--- src/rtl/auto_opponent_if.sv ---
// Board-side signal bundle between the automated human player and the
// computer game: the board displays and win flag flow to the player, and
// the chosen move plus button presses flow back to the game.
interface auto_opponent_if;
  logic [3:0] c3, c2, c1, c0;
  logic [3:0] h3, h2, h1, h0;
  logic       win;
  logic [3:0] hMove;
  logic       enter_L;
  logic       newGame_L;

  modport master (
    input  c3, c2, c1, c0, h3, h2, h1, h0, win,
    output hMove, enter_L, newGame_L
  );

  modport slave (
    output c3, c2, c1, c0, h3, h2, h1, h0, win,
    input  hMove, enter_L, newGame_L
  );
endinterface

--- src/rtl/auto_opponent.sv ---
// Automated human-side player for the pick-15 game. Watches the computer's
// board, picks a winning, blocking or lowest free digit, presses enter,
// waits for the move to show up, and tallies game results.
module auto_opponent #(
  parameter int PRESS_CYCLES  = 2,
  parameter int ACK_TIMEOUT   = 15,
  parameter int SETTLE_CYCLES = 4
) (
  input  logic       clock,
  input  logic       reset_L,
  input  logic       start,
  auto_opponent_if.master board,
  output logic       busy,
  output logic       error,
  output logic [7:0] games,
  output logic [7:0] losses,
  output logic [7:0] hwins
);

  localparam logic [3:0] IDLE    = 4'd0;
  localparam logic [3:0] WAIT_C  = 4'd1;
  localparam logic [3:0] CHOOSE  = 4'd2;
  localparam logic [3:0] PRESS   = 4'd3;
  localparam logic [3:0] ACK     = 4'd4;
  localparam logic [3:0] CHECK   = 4'd5;
  localparam logic [3:0] SETTLE  = 4'd6;
  localparam logic [3:0] OVER    = 4'd7;
  localparam logic [3:0] NEWGAME = 4'd8;
  localparam logic [3:0] ERROR   = 4'd9;

  localparam logic [15:0] PRESS_LAST  = 16'(PRESS_CYCLES - 1);
  localparam logic [15:0] ACK_LAST    = 16'(ACK_TIMEOUT - 1);
  localparam logic [15:0] SETTLE_LAST = 16'(SETTLE_CYCLES - 1);

  logic [3:0]  state;
  logic [15:0] cnt;
  logic [2:0]  nhSaved;
  logic        waitClear;

  logic [15:0] cDigits, hDigits;
  logic [2:0]  nc, nh;
  logic [9:0]  usedMask, freeMask;
  logic [3:0]  winPick, blockPick, anyPick, choice;
  logic        hTriple, moveSeen;

  // Bit x set when x would complete some pair of nonzero digits to 15.
  function automatic logic [9:0] completeMask(input logic [15:0] d);
    logic [9:0] m;
    logic [4:0] s;
    m = '0;
    for (int i = 0; i < 4; i++) begin
      for (int j = i + 1; j < 4; j++) begin
        s = {1'b0, d[4*i +: 4]} + {1'b0, d[4*j +: 4]};
        if (d[4*i +: 4] != 4'd0 && d[4*j +: 4] != 4'd0 &&
            s >= 5'd6 && s <= 5'd14)
          m[4'(5'd15 - s)] = 1'b1;
      end
    end
    return m;
  endfunction

  // True when any three nonzero digits sum to 15.
  function automatic logic tripleOf(input logic [15:0] d);
    logic r;
    r = 1'b0;
    for (int i = 0; i < 4; i++)
      for (int j = i + 1; j < 4; j++)
        for (int k = j + 1; k < 4; k++)
          if (d[4*i +: 4] != 4'd0 && d[4*j +: 4] != 4'd0 && d[4*k +: 4] != 4'd0 &&
              ({2'b0, d[4*i +: 4]} + {2'b0, d[4*j +: 4]} + {2'b0, d[4*k +: 4]}) == 6'd15)
            r = 1'b1;
    return r;
  endfunction

  // Smallest digit 1..9 whose bit is set, or 0 when none is.
  function automatic logic [3:0] lowestBit(input logic [9:0] m);
    logic [3:0] r;
    r = '0;
    for (int x = 9; x >= 1; x--)
      if (m[x]) r = 4'(x);
    return r;
  endfunction

  assign cDigits = {board.c3, board.c2, board.c1, board.c0};
  assign hDigits = {board.h3, board.h2, board.h1, board.h0};

  // Board census and move selection, recomputed every cycle from the displays.
  always_comb begin
    nc       = '0;
    nh       = '0;
    usedMask = '0;
    moveSeen = 1'b0;
    for (int i = 0; i < 4; i++) begin
      if (cDigits[4*i +: 4] != 4'd0) begin
        nc = nc + 3'd1;
        if (cDigits[4*i +: 4] <= 4'd9) usedMask[cDigits[4*i +: 4]] = 1'b1;
      end
      if (hDigits[4*i +: 4] != 4'd0) begin
        nh = nh + 3'd1;
        if (hDigits[4*i +: 4] <= 4'd9) usedMask[hDigits[4*i +: 4]] = 1'b1;
      end
      if (board.hMove != 4'd0 && hDigits[4*i +: 4] == board.hMove) moveSeen = 1'b1;
    end
    freeMask  = ~usedMask & 10'h3FE;
    winPick   = lowestBit(completeMask(hDigits) & freeMask);
    blockPick = lowestBit(completeMask(cDigits) & freeMask);
    anyPick   = lowestBit(freeMask);
    if (winPick != 4'd0)        choice = winPick;
    else if (blockPick != 4'd0) choice = blockPick;
    else                        choice = anyPick;
    hTriple = tripleOf(hDigits);
  end

  assign busy = (state != IDLE) && (state != ERROR);

  // Game-playing sequencer: move choice, button timing, result counting.
  always_ff @(posedge clock or negedge reset_L) begin
    if (!reset_L) begin
      state           <= IDLE;
      cnt             <= '0;
      nhSaved         <= '0;
      waitClear       <= 1'b0;
      board.hMove     <= '0;
      board.enter_L   <= 1'b1;
      board.newGame_L <= 1'b1;
      error           <= 1'b0;
      games           <= '0;
      losses          <= '0;
      hwins           <= '0;
    end else begin
      case (state)
        IDLE: begin
          if (start && !error) state <= WAIT_C;
        end
        WAIT_C: begin
          if (waitClear) begin
            if (nc == 3'd1 && nh == 3'd0 && !board.win) waitClear <= 1'b0;
          end else if (board.win) begin
            state <= OVER;
          end else if (nh == 3'd4) begin
            cnt   <= '0;
            state <= SETTLE;
          end else if (nc == nh + 3'd1) begin
            state <= CHOOSE;
          end
        end
        CHOOSE: begin
          if (choice == 4'd0) begin
            state <= OVER;
          end else begin
            board.hMove   <= choice;
            nhSaved       <= nh;
            board.enter_L <= 1'b0;
            cnt           <= '0;
            state         <= PRESS;
          end
        end
        PRESS: begin
          if (cnt == PRESS_LAST) begin
            board.enter_L <= 1'b1;
            cnt           <= '0;
            state         <= ACK;
          end else begin
            cnt <= cnt + 16'd1;
          end
        end
        ACK: begin
          if (nh > nhSaved && moveSeen) begin
            state <= CHECK;
          end else if (cnt == ACK_LAST) begin
            error       <= 1'b1;
            board.hMove <= '0;
            state       <= ERROR;
          end else begin
            cnt <= cnt + 16'd1;
          end
        end
        CHECK: begin
          state <= hTriple ? OVER : WAIT_C;
        end
        SETTLE: begin
          if (board.win || cnt == SETTLE_LAST) state <= OVER;
          else                                 cnt   <= cnt + 16'd1;
        end
        OVER: begin
          if (games != 8'hFF)                  games  <= games + 8'd1;
          if (board.win && losses != 8'hFF)    losses <= losses + 8'd1;
          if (hTriple && hwins != 8'hFF)       hwins  <= hwins + 8'd1;
          board.hMove     <= '0;
          board.newGame_L <= 1'b0;
          cnt             <= '0;
          state           <= NEWGAME;
        end
        NEWGAME: begin
          if (cnt == PRESS_LAST) begin
            board.newGame_L <= 1'b1;
            waitClear       <= 1'b1;
            state           <= start ? WAIT_C : IDLE;
          end else begin
            cnt <= cnt + 16'd1;
          end
        end
        ERROR: begin
          board.hMove     <= '0;
          board.enter_L   <= 1'b1;
          board.newGame_L <= 1'b1;
        end
        default: state <= IDLE;
      endcase
    end
  end

endmodule

--- src/flat_wrapper.sv ---
// flat-port wrapper written by rule: the top's interface ports become plain ports
module auto_opponent_flat 
#(
  parameter int PRESS_CYCLES  = 2,
  parameter int ACK_TIMEOUT   = 15,
  parameter int SETTLE_CYCLES = 4
)
  (clock, reset_L, start, busy, error, games, losses, hwins, board_c3, board_c2, board_c1, board_c0, board_h3, board_h2, board_h1, board_h0, board_win, board_hMove, board_enter_L, board_newGame_L);
  auto_opponent_if board_i ();
  input  logic clock;
  input  logic reset_L;
  input  logic start;
  output logic busy;
  output logic error;
  output logic [7:0] games;
  output logic [7:0] losses;
  output logic [7:0] hwins;
  input wire logic [$bits(board_i.c3)-1:0] board_c3;
  input wire logic [$bits(board_i.c2)-1:0] board_c2;
  input wire logic [$bits(board_i.c1)-1:0] board_c1;
  input wire logic [$bits(board_i.c0)-1:0] board_c0;
  input wire logic [$bits(board_i.h3)-1:0] board_h3;
  input wire logic [$bits(board_i.h2)-1:0] board_h2;
  input wire logic [$bits(board_i.h1)-1:0] board_h1;
  input wire logic [$bits(board_i.h0)-1:0] board_h0;
  input wire logic [$bits(board_i.win)-1:0] board_win;
  output wire logic [$bits(board_i.hMove)-1:0] board_hMove;
  output wire logic [$bits(board_i.enter_L)-1:0] board_enter_L;
  output wire logic [$bits(board_i.newGame_L)-1:0] board_newGame_L;
  assign board_i.c3 = board_c3;
  assign board_i.c2 = board_c2;
  assign board_i.c1 = board_c1;
  assign board_i.c0 = board_c0;
  assign board_i.h3 = board_h3;
  assign board_i.h2 = board_h2;
  assign board_i.h1 = board_h1;
  assign board_i.h0 = board_h0;
  assign board_i.win = board_win;
  assign board_hMove = board_i.hMove;
  assign board_enter_L = board_i.enter_L;
  assign board_newGame_L = board_i.newGame_L;
  auto_opponent #(.PRESS_CYCLES(PRESS_CYCLES), .ACK_TIMEOUT(ACK_TIMEOUT), .SETTLE_CYCLES(SETTLE_CYCLES)) u_core (.clock(clock), .reset_L(reset_L), .start(start), .board(board_i), .busy(busy), .error(error), .games(games), .losses(losses), .hwins(hwins));
endmodule
--- config.mk ---
export PLATFORM = ihp-sg13g2
export DESIGN_NAME = auto_opponent_flat
export DESIGN_NICKNAME = d
export VERILOG_FILES = /design/src/rtl/auto_opponent_if.sv /design/src/rtl/auto_opponent.sv /design/src/flat_wrapper.sv
export SDC_FILE = /design/constraint.sdc
export NUM_CORES = 1
export LEC_CHECK = 0
export BUFFER_PORTS_ARGS = -buffer_cell sg13g2_buf_2
export CAP_MARGIN = 20
export CORE_UTILIZATION = 40
export DETAILED_ROUTE_END_ITERATION = 6
export PLACE_DENSITY_LB_ADDON = 0.3
export SYNTH_ARGS = -nofsm -noshare
export SYNTH_HDL_FRONTEND = slang
export SYNTH_SLANG_ARGS = --single-unit
--- constraint.sdc ---
create_clock -name clock -period 2.41 [get_ports clock]
set_input_delay 0 -clock clock [delete_from_list [all_inputs] [get_ports clock]]
set_output_delay 0 -clock clock [all_outputs]
set_load 0.005 [all_outputs]
==> flow_metrics.tcl, run 1 <==
set metrics [dict create \
    finalSetupViolations 0 \
    viasPerCell 6.97 \
    postSynthAreaPerCell_um2 11.7 \
    cp_top_family "compound AO/OA/AOI/OAI gates" \
    drtAntennaViolNets 0 \
    cts_num_sinks 55 \
    post_cts_resized 0 \
    cts_tree "done" \
    coreArea_um2 41000 \
    ys_types 38 \
    drtIter0Drc 814 \
    switching_share_pct 37.0 \
    die_area_um2 57600 \
    areaGrowthSynthToFinish_pct 2.42 \
    yosys.area.top_type "dfrbpq_1" \
    worstSkewPairLatency_ns 0.18 \
    cp_cell_sequence "buf_2, and2_2, a221oi_1, o21ai_1, mux2_2, a22oi_1, nand4_1, a22oi_1, nand4_1, a21oi_1, a22oi_1, a21oi_1, a21o_1" \
    regArea_um2 2690 \
    cts_hold_buf 0 \
    vias 10700 \
    power_leakage_uw 1.53 \
    nWellTaps 0 \
    required_ns 2.47 \
    avgRoutedWirePerCell_um 26.9 \
    layout_min_cycle_time_ns 2.18 \
    timing_hold_violations_final 0 \
    end_kind "flip-flop" \
    num_rows 53 \
    drv_fanout 0 \
    hpwlAfterDp_mm 34.2 \
    ys_ff_latch 55 \
    seq_power_share_pct 40.4 \
    placed_area_um2 17000 \
    finClkSkew_ns 0.00538 \
    r2r_cells 13 \
    grt_antenna_before_repair 0 \
    crit_fanout 8 \
    reg2reg_slack_ns 0.44 \
    dp.cells 1518 \
    numCtsBuffers 9 \
    netlist_area_um2 16800 \
    clk_pin_slew_ns 0.03 \
    track_usage_pct 9.28 \
    yosysMostFrequentCell "nor2_1" \
    wl_metal2_mm 20.0 \
    drv_slew 0 \
    die_w_um 240 \
    nFillCells 2708 \
    fin_crit_sh_pct 90.4 \
    metal4_length_mm 2.23 \
    postCtsSetupBuffers 0 \
    cp-startpoint "board_h0[0]" \
    gp_congestion 0.507 \
    pwr-share-comb_pct 47.2 \
    dp_slack_ns 0.118 \
    grt_pass1_wl_mm 65.6 \
    slew_headroom_pct 81.0 \
    overflow 0 \
    worst_pin_slew_ns 0.475 \
    cts_root_buf "buf_8" \
    critPathArrivalTime_ns 2.24 \
    crit_path_start_kind "primary input" \
    switchingPower_uw 1450 \
    multi_input_area_um2 12300 \
    synth_fp_nets 1477 \
    p_int_uw 2460 \
    cap_viol_max_count 0 \
    io_pins 68 \
    synth_common_cells "nor2_1 (145), nand2_1 (124), o21ai_1 (113)" \
    die_h_um 240 \
    yosys_warnings 1 \
    diodes 0 \
    wl_metal3_mm 18.8 \
    worst-path-buf-inv 1 \
    worstReg2RegStart "u_core.board.hMove[3]" \
    ys.flop_type "dfrbpq_1" \
    synth_top_area_share_pct 16.0 \
    synth.yosys.seq_area_share_pct 16.0 \
    nets 1565 \
    total_power_uw 3910 \
    grt_pass1_vias 10400 \
    cp_slowest_cell "o21ai_1" \
    vdd_drop_max_mv 3.89 \
    cp_common_cell "a22oi_1" \
    synthTopCellsByArea "dfrbpq_1 (16%), xnor2_1 (6.7%), nor2_1 (6.3%)" \
    drtPass1Iterations 5 \
    outcome "finished, final reports clean" \
    clock_power_share_pct 12.5 \
    syn_inst 1441 \
    drive_gt1_share_pct 7.66 \
    setup_tns_ns 0 \
    drc 0 \
    cts_max_path_buffers 2 \
    fin_ws_ns 0.231 \
    max_freq_mhz 459 \
    rsz0062_at_grt "no" \
    timing.rr.end "u_core.cnt[7]" \
    powerDensity_nw_per_um2 227 \
    grt_max_degree 9 \
    portBuffers 67 \
    wl_mm 41.0 \
    cpPeakStageDelay_ns 0.28 \
    final_area_um2 17200 \
    start_util_pct 41.0 \
    fin_cells 1528 \
    path_class "primary input to flip-flop" \
    htreeDepth 3 \
    min_path_type "primary input to asynchronous set/reset pin" \
]
==> per-layer routing <==
| layer | GRT usage, % | part of all wire (%) |
|---|---|---|
| Metal2 | 22.6 | 49 |
| Metal3 | 14.9 | 46 |
| Metal5 | 0 | 0.11 |
| Metal4 | 0.372 | 5.4 |
==> final cells by class <==
cell class / count / share of cell area [%]
Timing Repair Buffer: 215 / 10.0
Multi-Input combinational cell: 1203 / 71.6
Clock inverter: 1 / 0.0316
Inverter: 45 / 1.45
Sequential cell: 55 / 15.7
Clock buffer: 9 / 1.23
==> logic make-up (layout without fill, tap and decap cells) <==
group,after synthesis,in the layout,share of synthesized area (%)
AOI/OAI and AO/OA,341,341,21.1
xor gates and xnor gates,108,108,9.33
buffers and inverters,183,270,10.6
DFF,55,55,16.0
muxes,30,30,3.27
and+or+nand+nor,724,724,39.7
==> metrics by stage <==
step | hold WS (ns) | utilization [%]
after global routing | 0.0373 | 42.0
after floorplan | 0.0970 | -
after detailed placement | 0.221 | 41.5
after global placement | 0.224 | 41.5
final | 0.0418 | 42.0
after CTS | 0.0352 | 42.0
==> power groups by stage <==
stage / registers [uW] / logic [uW] / clock network (uW)
after global placement: 1600 / 1800 / 0
after global routing: 1600 / 2040 / 531
final: 1580 / 1840 / 487
after detailed placement: 1600 / 1810 / 0
after floorplan: 1510 / 1460 / 0
after CTS: 1580 / 1820 / 498
==> worst max path at each step <==
stage	to	depth (start not counted)	slack, ns
floorplan	u_core.cnt[15]	15	0.59
global placement	u_core.state[2]	15	0.15
detailed placement	u_core.state[2]	15	0.12
CTS	u_core.state[2]	15	0.30
global route	u_core.state[2]	15	0.03
finish	u_core.board.hMove[0]	13	0.23
==> placed cells by master, fill, tap and decap left out, drive strengths merged <==
| master | netlist | layout |
|---|---|---|
| nand4 | 55 | 55 |
| a22oi | 90 | 90 |
| buf | 138 | 224 |
| a21o | 32 | 32 |
| or4 | 10 | 10 |
| xnor2 | 78 | 78 |
| a21oi | 76 | 76 |
| nand2 | 125 | 125 |
| and3 | 11 | 11 |
| nor3 | 47 | 47 |
| nand3b | 20 | 20 |
| dfrbpq | 55 | 55 |
| nand2b | 27 | 27 |
| a221oi | 30 | 30 |
| or2 | 33 | 33 |
| and4 | 20 | 20 |
| or3 | 15 | 15 |
| nor2 | 151 | 151 |
| nand3 | 57 | 57 |
| and2 | 62 | 62 |
| nor4 | 39 | 39 |
| o21ai | 113 | 113 |
| inv | 45 | 46 |
| nor2b | 52 | 52 |
| xor2 | 30 | 30 |
| mux2 | 30 | 30 |
==> registers in the layout, summed over array words and instances, names as in the netlist, 3 cells and up <==
name / count
u_core.games: 8
u_core.hwins: 8
u_core.nhSaved: 3
u_core.cnt: 16
u_core.board.hMove: 4
u_core.losses: 8
u_core.state: 4
(Power assumes the default switching activity.)
==> inputs of run 2 (changes only) <==
--- a/config.mk
+++ b/config.mk
@@ -5,6 +5,7 @@
 export SDC_FILE = /design/constraint.sdc
 export NUM_CORES = 1
 export LEC_CHECK = 0
+export ABC_AREA = 1
 export BUFFER_PORTS_ARGS = -buffer_cell sg13g2_buf_2
 export CAP_MARGIN = 20
 export CORE_UTILIZATION = 40
==> run 2 against run 1 <==
Combinational power decreased by 46%. Critical path type is now flip-flop to flip-flop. Largest power group is now registers. Die area down 13%. Non-clock buffer count down 69. Highest routed layer unchanged. Sequential cell count is the same. Hold slack gained 0.019 ns. Sequential power fell by 23%. Register-to-register slack worse by 0.22 ns. Cell count is 2.0% lower. Via count shrank 17%. Clock skew is 0.0035 ns lower.
==> flow_metrics.tcl, run 2 <==
set metrics [dict create \
    outcome "finished, final reports clean" \
    final_cell_mix "nand2_1 (301), nor2_1 (199), inv_1 (182), nand3_1 (134), buf_2 (75)" \
    fin_crit_sh_pct 90.7 \
    total_power_uw 2700 \
    drive_gt1_share_pct 9.48 \
    viasPerCell 5.92 \
    nets 1535 \
    fin_ws_ns 0.224 \
    track_usage_pct 8.69 \
    critPathArrivalTime_ns 2.24 \
    grt_pass1_vias 8688 \
    areaGrowthSynthToFinish_pct 4.96 \
    cts_num_sinks 55 \
    drtIter0Drc 428 \
    avgRoutedWirePerCell_um 22.4 \
    num_rows 49 \
    crit_path_start_kind "flip-flop" \
    synth_common_cells "nand2_1 (301), nor2_1 (199), inv_1 (181)" \
    worstSkewPairLatency_ns 0.17 \
    metal4_usage_pct 0.0520 \
    synth_top_area_share_pct 18.8 \
    cts_root_buf "buf_8" \
    crit_fanout 7 \
    worst_pin_slew_ns 0.449 \
    power_leakage_uw 1.27 \
    layout_min_cycle_time_ns 2.19 \
    yosysMostFrequentCell "nand2_1" \
    busiest_layer "Metal2" \
    nWellTaps 0 \
    drtPass1Iterations 5 \
    finalSetupViolations 0 \
    max_freq_mhz 457 \
    required_ns 2.46 \
    diodes 0 \
    metal2_usage_pct 21.2 \
    powerDensity_nw_per_um2 180 \
    synth.yosys.seq_area_share_pct 18.8 \
    wl_mm 33.5 \
    cts_max_path_buffers 2 \
    yosys_warnings 1 \
    setup_tns_ns 0 \
    slew_headroom_pct 82.1 \
    dp_slack_ns 0.0512 \
    gp_congestion 0.552 \
    path_class "flip-flop to flip-flop" \
    finClkSkew_ns 0.00186 \
    ys_ff_latch 55 \
    fin_util_pct 43.0 \
    cts_tree "done" \
    netlist_area_um2 14300 \
    overflow 0 \
    io_pins 68 \
    min_path_type "primary input to asynchronous set/reset pin" \
    drtAntennaViolNets 0 \
    grt_pass1_wl_mm 52.8 \
    start_util_pct 41.0 \
    regMostFlops "u_core.cnt" \
    synth_fp_nets 1431 \
    hpwlAfterDp_mm 28.8 \
    numCtsBuffers 9 \
    end_kind "flip-flop" \
    htreeDepth 3 \
    clk_pin_slew_ns 0.03 \
    vdd_drop_max_mv 3.69 \
    drv_fanout 0 \
    timing_hold_violations_final 0 \
    synthTopCellsByArea "dfrbpq_1 (19%), nand2_1 (15%), nor2_1 (10%)" \
    cap_viol_max_count 0 \
    metal3_usage_pct 14.2 \
    largest_reg_flops 16 \
    vias 8872 \
    ys.flop_type "dfrbpq_1" \
    layout_commonest_cell "nand2_1" \
    yosys.area.top_type "dfrbpq_1" \
    ys_types 36 \
    timing.hold.ws_ns 0.0605 \
    grt_max_degree 9 \
    grt_antenna_before_repair 0 \
    drc 0 \
    die_area_um2 50400 \
    drv_slew 0 \
    syn_inst 1395 \
    coreArea_um2 35000 \
    portBuffers 67 \
    die_w_um 224 \
    die_h_um 224 \
    postSynthAreaPerCell_um2 10.3 \
    rsz0062_at_grt "no" \
    post_cts_resized 0 \
]
[run 2: repair_timing]
action                                  4_1_cts  5_1_grt
setup buffers                                 0        2
hold buffers                                  0        0
endpoints found under the hold margin         0        0
endpoints found under the setup margin        0        2
[run 2: critical path, stage by stage (launching register included)]
cell	delay, ns
dfrbpq_1	0.23
nor3_1	0.17
inv_1	0.07
nor2_1	0.16
nor2_1	0.09
nand2_2	0.09
nor4_1	0.06
nor4_1	0.21
nand2_2	0.14
nor3_2	0.14
and3_2	0.19
nand2_2	0.07
nor4_2	0.16
nand2_2	0.10
nor3_1	0.13
nor3_2	0.06
[run 2: metal layers]
layer   part of all wire (%)  wire length, um
Metal4                   4.3             1440
Metal5                0.0060                2
Metal2                    51            17000
Metal3                    45            15100
[run 2: layout make-up]
class                   count  area, um^2
clock buffers               9         212
repair buffers            146        1200
clock inverters             1        5.44
inverters                 190        1050
fillers                  2417       20000
flip-flops and latches     55        2690
multi-input cells        1097        9890
[run 2: final timing paths]
path                            slack [ns]  depth (start not counted)                     to            start
worst max-delay path                  0.22                         15         u_core.cnt[11]  u_core.state[1]
worst min-delay path                  0.06                          1       u_core.losses[1]          reset_L
worst max register to register        0.22                         15         u_core.cnt[11]  u_core.state[1]
worst min register to register        0.30                          1        u_core.hwins[6]  u_core.hwins[6]
max in group asynchronous             1.79                          3  u_core.board.hMove[1]          reset_L
min in group clock                    0.13                          5        u_core.state[0]            start
[run 2: where the power goes]
part           internal (uW)  switching [uW]  total, uW
Clock                    276             206        483
Combinational            357             639        996
Sequential              1210            18.6       1220
[run 2: cells by family (layout without fill, tap and decap cells)]
kind of cell	count (synthesis)	in the layout	share of synthesized area [%]
AO/OA/AOI/OAI	119	119	8.17
XOR/XNOR	90	90	9.11
buffers and inverters	243	346	12.3
flip-flops	55	55	18.8
AND/OR/NAND/NOR	888	888	51.7
[run 2: per-stage QoR]
step / cells / instance area, um^2
4_1_cts: 1496 / 15000
5_1_grt: 1498 / 15100
2_1_floorplan: 1395 / 14300
6_report: 1498 / 15100
3_3_place_gp: 1486 / 14800
3_5_place_dp: 1486 / 14800
==> inputs of run 3 (changes only) <==
--- a/config.mk
+++ b/config.mk
@@ -6,11 +6,12 @@
 export NUM_CORES = 1
 export LEC_CHECK = 0
 export ABC_AREA = 1
-export BUFFER_PORTS_ARGS = -buffer_cell sg13g2_buf_2
 export CAP_MARGIN = 20
 export CORE_UTILIZATION = 40
 export DETAILED_ROUTE_END_ITERATION = 6
+export DONT_BUFFER_PORTS = 1
 export PLACE_DENSITY_LB_ADDON = 0.3
+export REMOVE_ABC_BUFFERS = 1
 export SYNTH_ARGS = -nofsm -noshare
 export SYNTH_HDL_FRONTEND = slang
 export SYNTH_SLANG_ARGS = --single-unit
==> constraint.sdc (replaced) <==
create_clock -name clock -period 2.41 [get_ports clock]
set_input_delay 0 -clock clock [delete_from_list [all_inputs] [get_ports clock]]
set_output_delay 0 -clock clock [all_outputs]
set_load 0.01 [all_outputs]
==> run 3 against run 2 <==
Die area stayed put. Setup slack worse by 0.023 ns. Clock skew is 0.0026 ns higher. Hold slack worse by 0.018 ns. Register-to-register slack worse by 0.02 ns. Fmax is 1.1% lower. Core utilization is 2.8 points lower. Sequential power hardly changed. Largest power group unchanged.
==> flow_metrics.tcl, run 3 (synthesized netlist as in run 2, its figures left out) <==
set metrics [dict create \
    vias 8458 \
    grt_pass1_vias 8319 \
    worst_pin_slew_ns 0.460 \
    portBuffers 0 \
    diodes 0 \
    numCtsBuffers 9 \
    clk_pin_slew_ns 0.03 \
    layout_min_cycle_time_ns 2.21 \
    start_util_pct 41.0 \
    min-delay-start "start" \
    nets 1416 \
    drtIter0Drc 541 \
    end_kind "flip-flop" \
    regMostFlops "u_core.cnt" \
    path_class "flip-flop to flip-flop" \
    powerDensity_nw_per_um2 186 \
    wl_metal2_mm 15.9 \
    worstReg2RegStart "u_core.state[3]" \
    drive_gt1_share_pct 4.79 \
    hpwlAfterDp_mm 26.6 \
    cts_num_sinks 55 \
    cts_tree "done" \
    drv_fanout 0 \
    io_pins 68 \
    critPathArrivalTime_ns 2.26 \
    timing_hold_violations_final 0 \
    final_cell_mix "nand2_1 (301), nor2_1 (199), inv_1 (182), nand3_1 (134), nor3_1 (64)" \
    fin_crit_sh_pct 91.7 \
    viasPerCell 6.13 \
    layout_commonest_cell "nand2_1" \
    largest_reg_flops 16 \
    post_cts_resized 0 \
    power_leakage_uw 1.33 \
    crit_fanout 7 \
    drtPass1Iterations 4 \
    rsz0062_at_grt "no" \
    track_usage_pct 8.52 \
    required_ns 2.47 \
    min_path_type "primary input to flip-flop" \
    drv_slew 0 \
    worstSkewPairLatency_ns 0.18 \
    crit_path_start_kind "flip-flop" \
    vdd_drop_max_mv 4.36 \
    grt_antenna_before_repair 0 \
    nWellTaps 0 \
    grt_pass1_wl_mm 51.4 \
    drtAntennaViolNets 0 \
    cts_root_buf "buf_8" \
    die_w_um 224 \
    gp_congestion 0.525 \
    holdPathStages 4 \
    finalSetupViolations 0 \
    r2r_cells 16 \
    avgRoutedWirePerCell_um 23.9 \
    htreeDepth 3 \
    finClkSkew_ns 0.00444 \
    cts_max_path_buffers 2 \
    outcome "finished, final reports clean" \
    metal4_length_mm 1.16 \
    coreArea_um2 35000 \
    wl_metal3_mm 15.9 \
    die_area_um2 50400 \
    setup_tns_ns 0 \
    grt_max_degree 44 \
    slew_headroom_pct 81.6 \
    num_rows 49 \
    timing.hold.ws_ns 0.0427 \
    cap_viol_max_count 0 \
    drc 0 \
    overflow 0 \
    areaGrowthSynthToFinish_pct -1.93 \
    max_freq_mhz 453 \
    cp-startpoint "u_core.state[3]" \
    wl_mm 33.0 \
    die_h_um 224 \
]
run 3: changes by cell type in the layout (fill, tap and decap cells not counted), sizes merged:
cell,delta
buf,-121
dlygate4sd3,+2
run 3: timing repair:
item                                   CTS  global route
hold buffers                             2             0
setup buffers                            0             0
endpoints found under the hold margin   43             0
run 3: layout make-up:
cell class              count  area [um^2]
inverters                 190         1050
repair buffers             27          214
clock inverters             1         5.44
multi-input cells        1097         9890
flip-flops and latches     55         2690
clock buffers               9          212
fillers                  2414        21000
run 3: critical path, stage by stage, from the launching register on:
cell,delay (ns)
dfrbpq_1,0.24
inv_1,0.05
nor3_1,0.12
inv_1,0.07
nor2_1,0.15
nor2_1,0.11
nand2_2,0.10
nor4_1,0.06
nor4_1,0.20
nand2_2,0.14
nor3_2,0.14
and3_2,0.19
nand2_2,0.07
nor4_2,0.15
nand2_2,0.11
nor3_1,0.13
nor3_2,0.06
run 3: where the power goes:
| part | internal, uW | switching (uW) | total, uW |
|---|---|---|---|
| clock network | 277 | 228 | 506 |
| logic | 324 | 562 | 887 |
| registers | 1200 | 18.0 | 1220 |
| total | 1810 | 809 | 2620 |
run 3: metrics by stage:
step / setup WS, ns / cell area, um^2 / power (uW) / utilization, % / cells
after floorplan: 0.508 / 13600 / 1910 / - / 1342
after global placement: 0.235 / 13800 / 2080 / 39.3 / 1358
after detailed placement: 0.134 / 13800 / 2090 / 39.3 / 1358
after CTS: 0.201 / 14000 / 2610 / 40.0 / 1370
after global routing: 0.00128 / 14100 / 2770 / 40.2 / 1379
final: 0.200 / 14100 / 2620 / 40.2 / 1379
run 3: final timing paths:
kind / to / slack (ns)
setup / recovery: u_core.cnt[11] / 0.20
hold / removal: u_core.state[0] / 0.04
setup reg to reg: u_core.cnt[11] / 0.20
hold reg to reg: u_core.nhSaved[2] / 0.31
max in group asynchronous: u_core.games[5] / 1.32
min in group asynchronous: u_core.losses[1] / 0.54
run 3: layer usage:
layer | global-route usage, % | part of all wire [%] | vias up
Metal1 | - | - | 4448
Metal5 | 0 | 0.18 | -
Metal3 | 14.8 | 48 | 197
Metal2 | 19.5 | 48 | 3809
Metal4 | 0.182 | 3.5 | 4
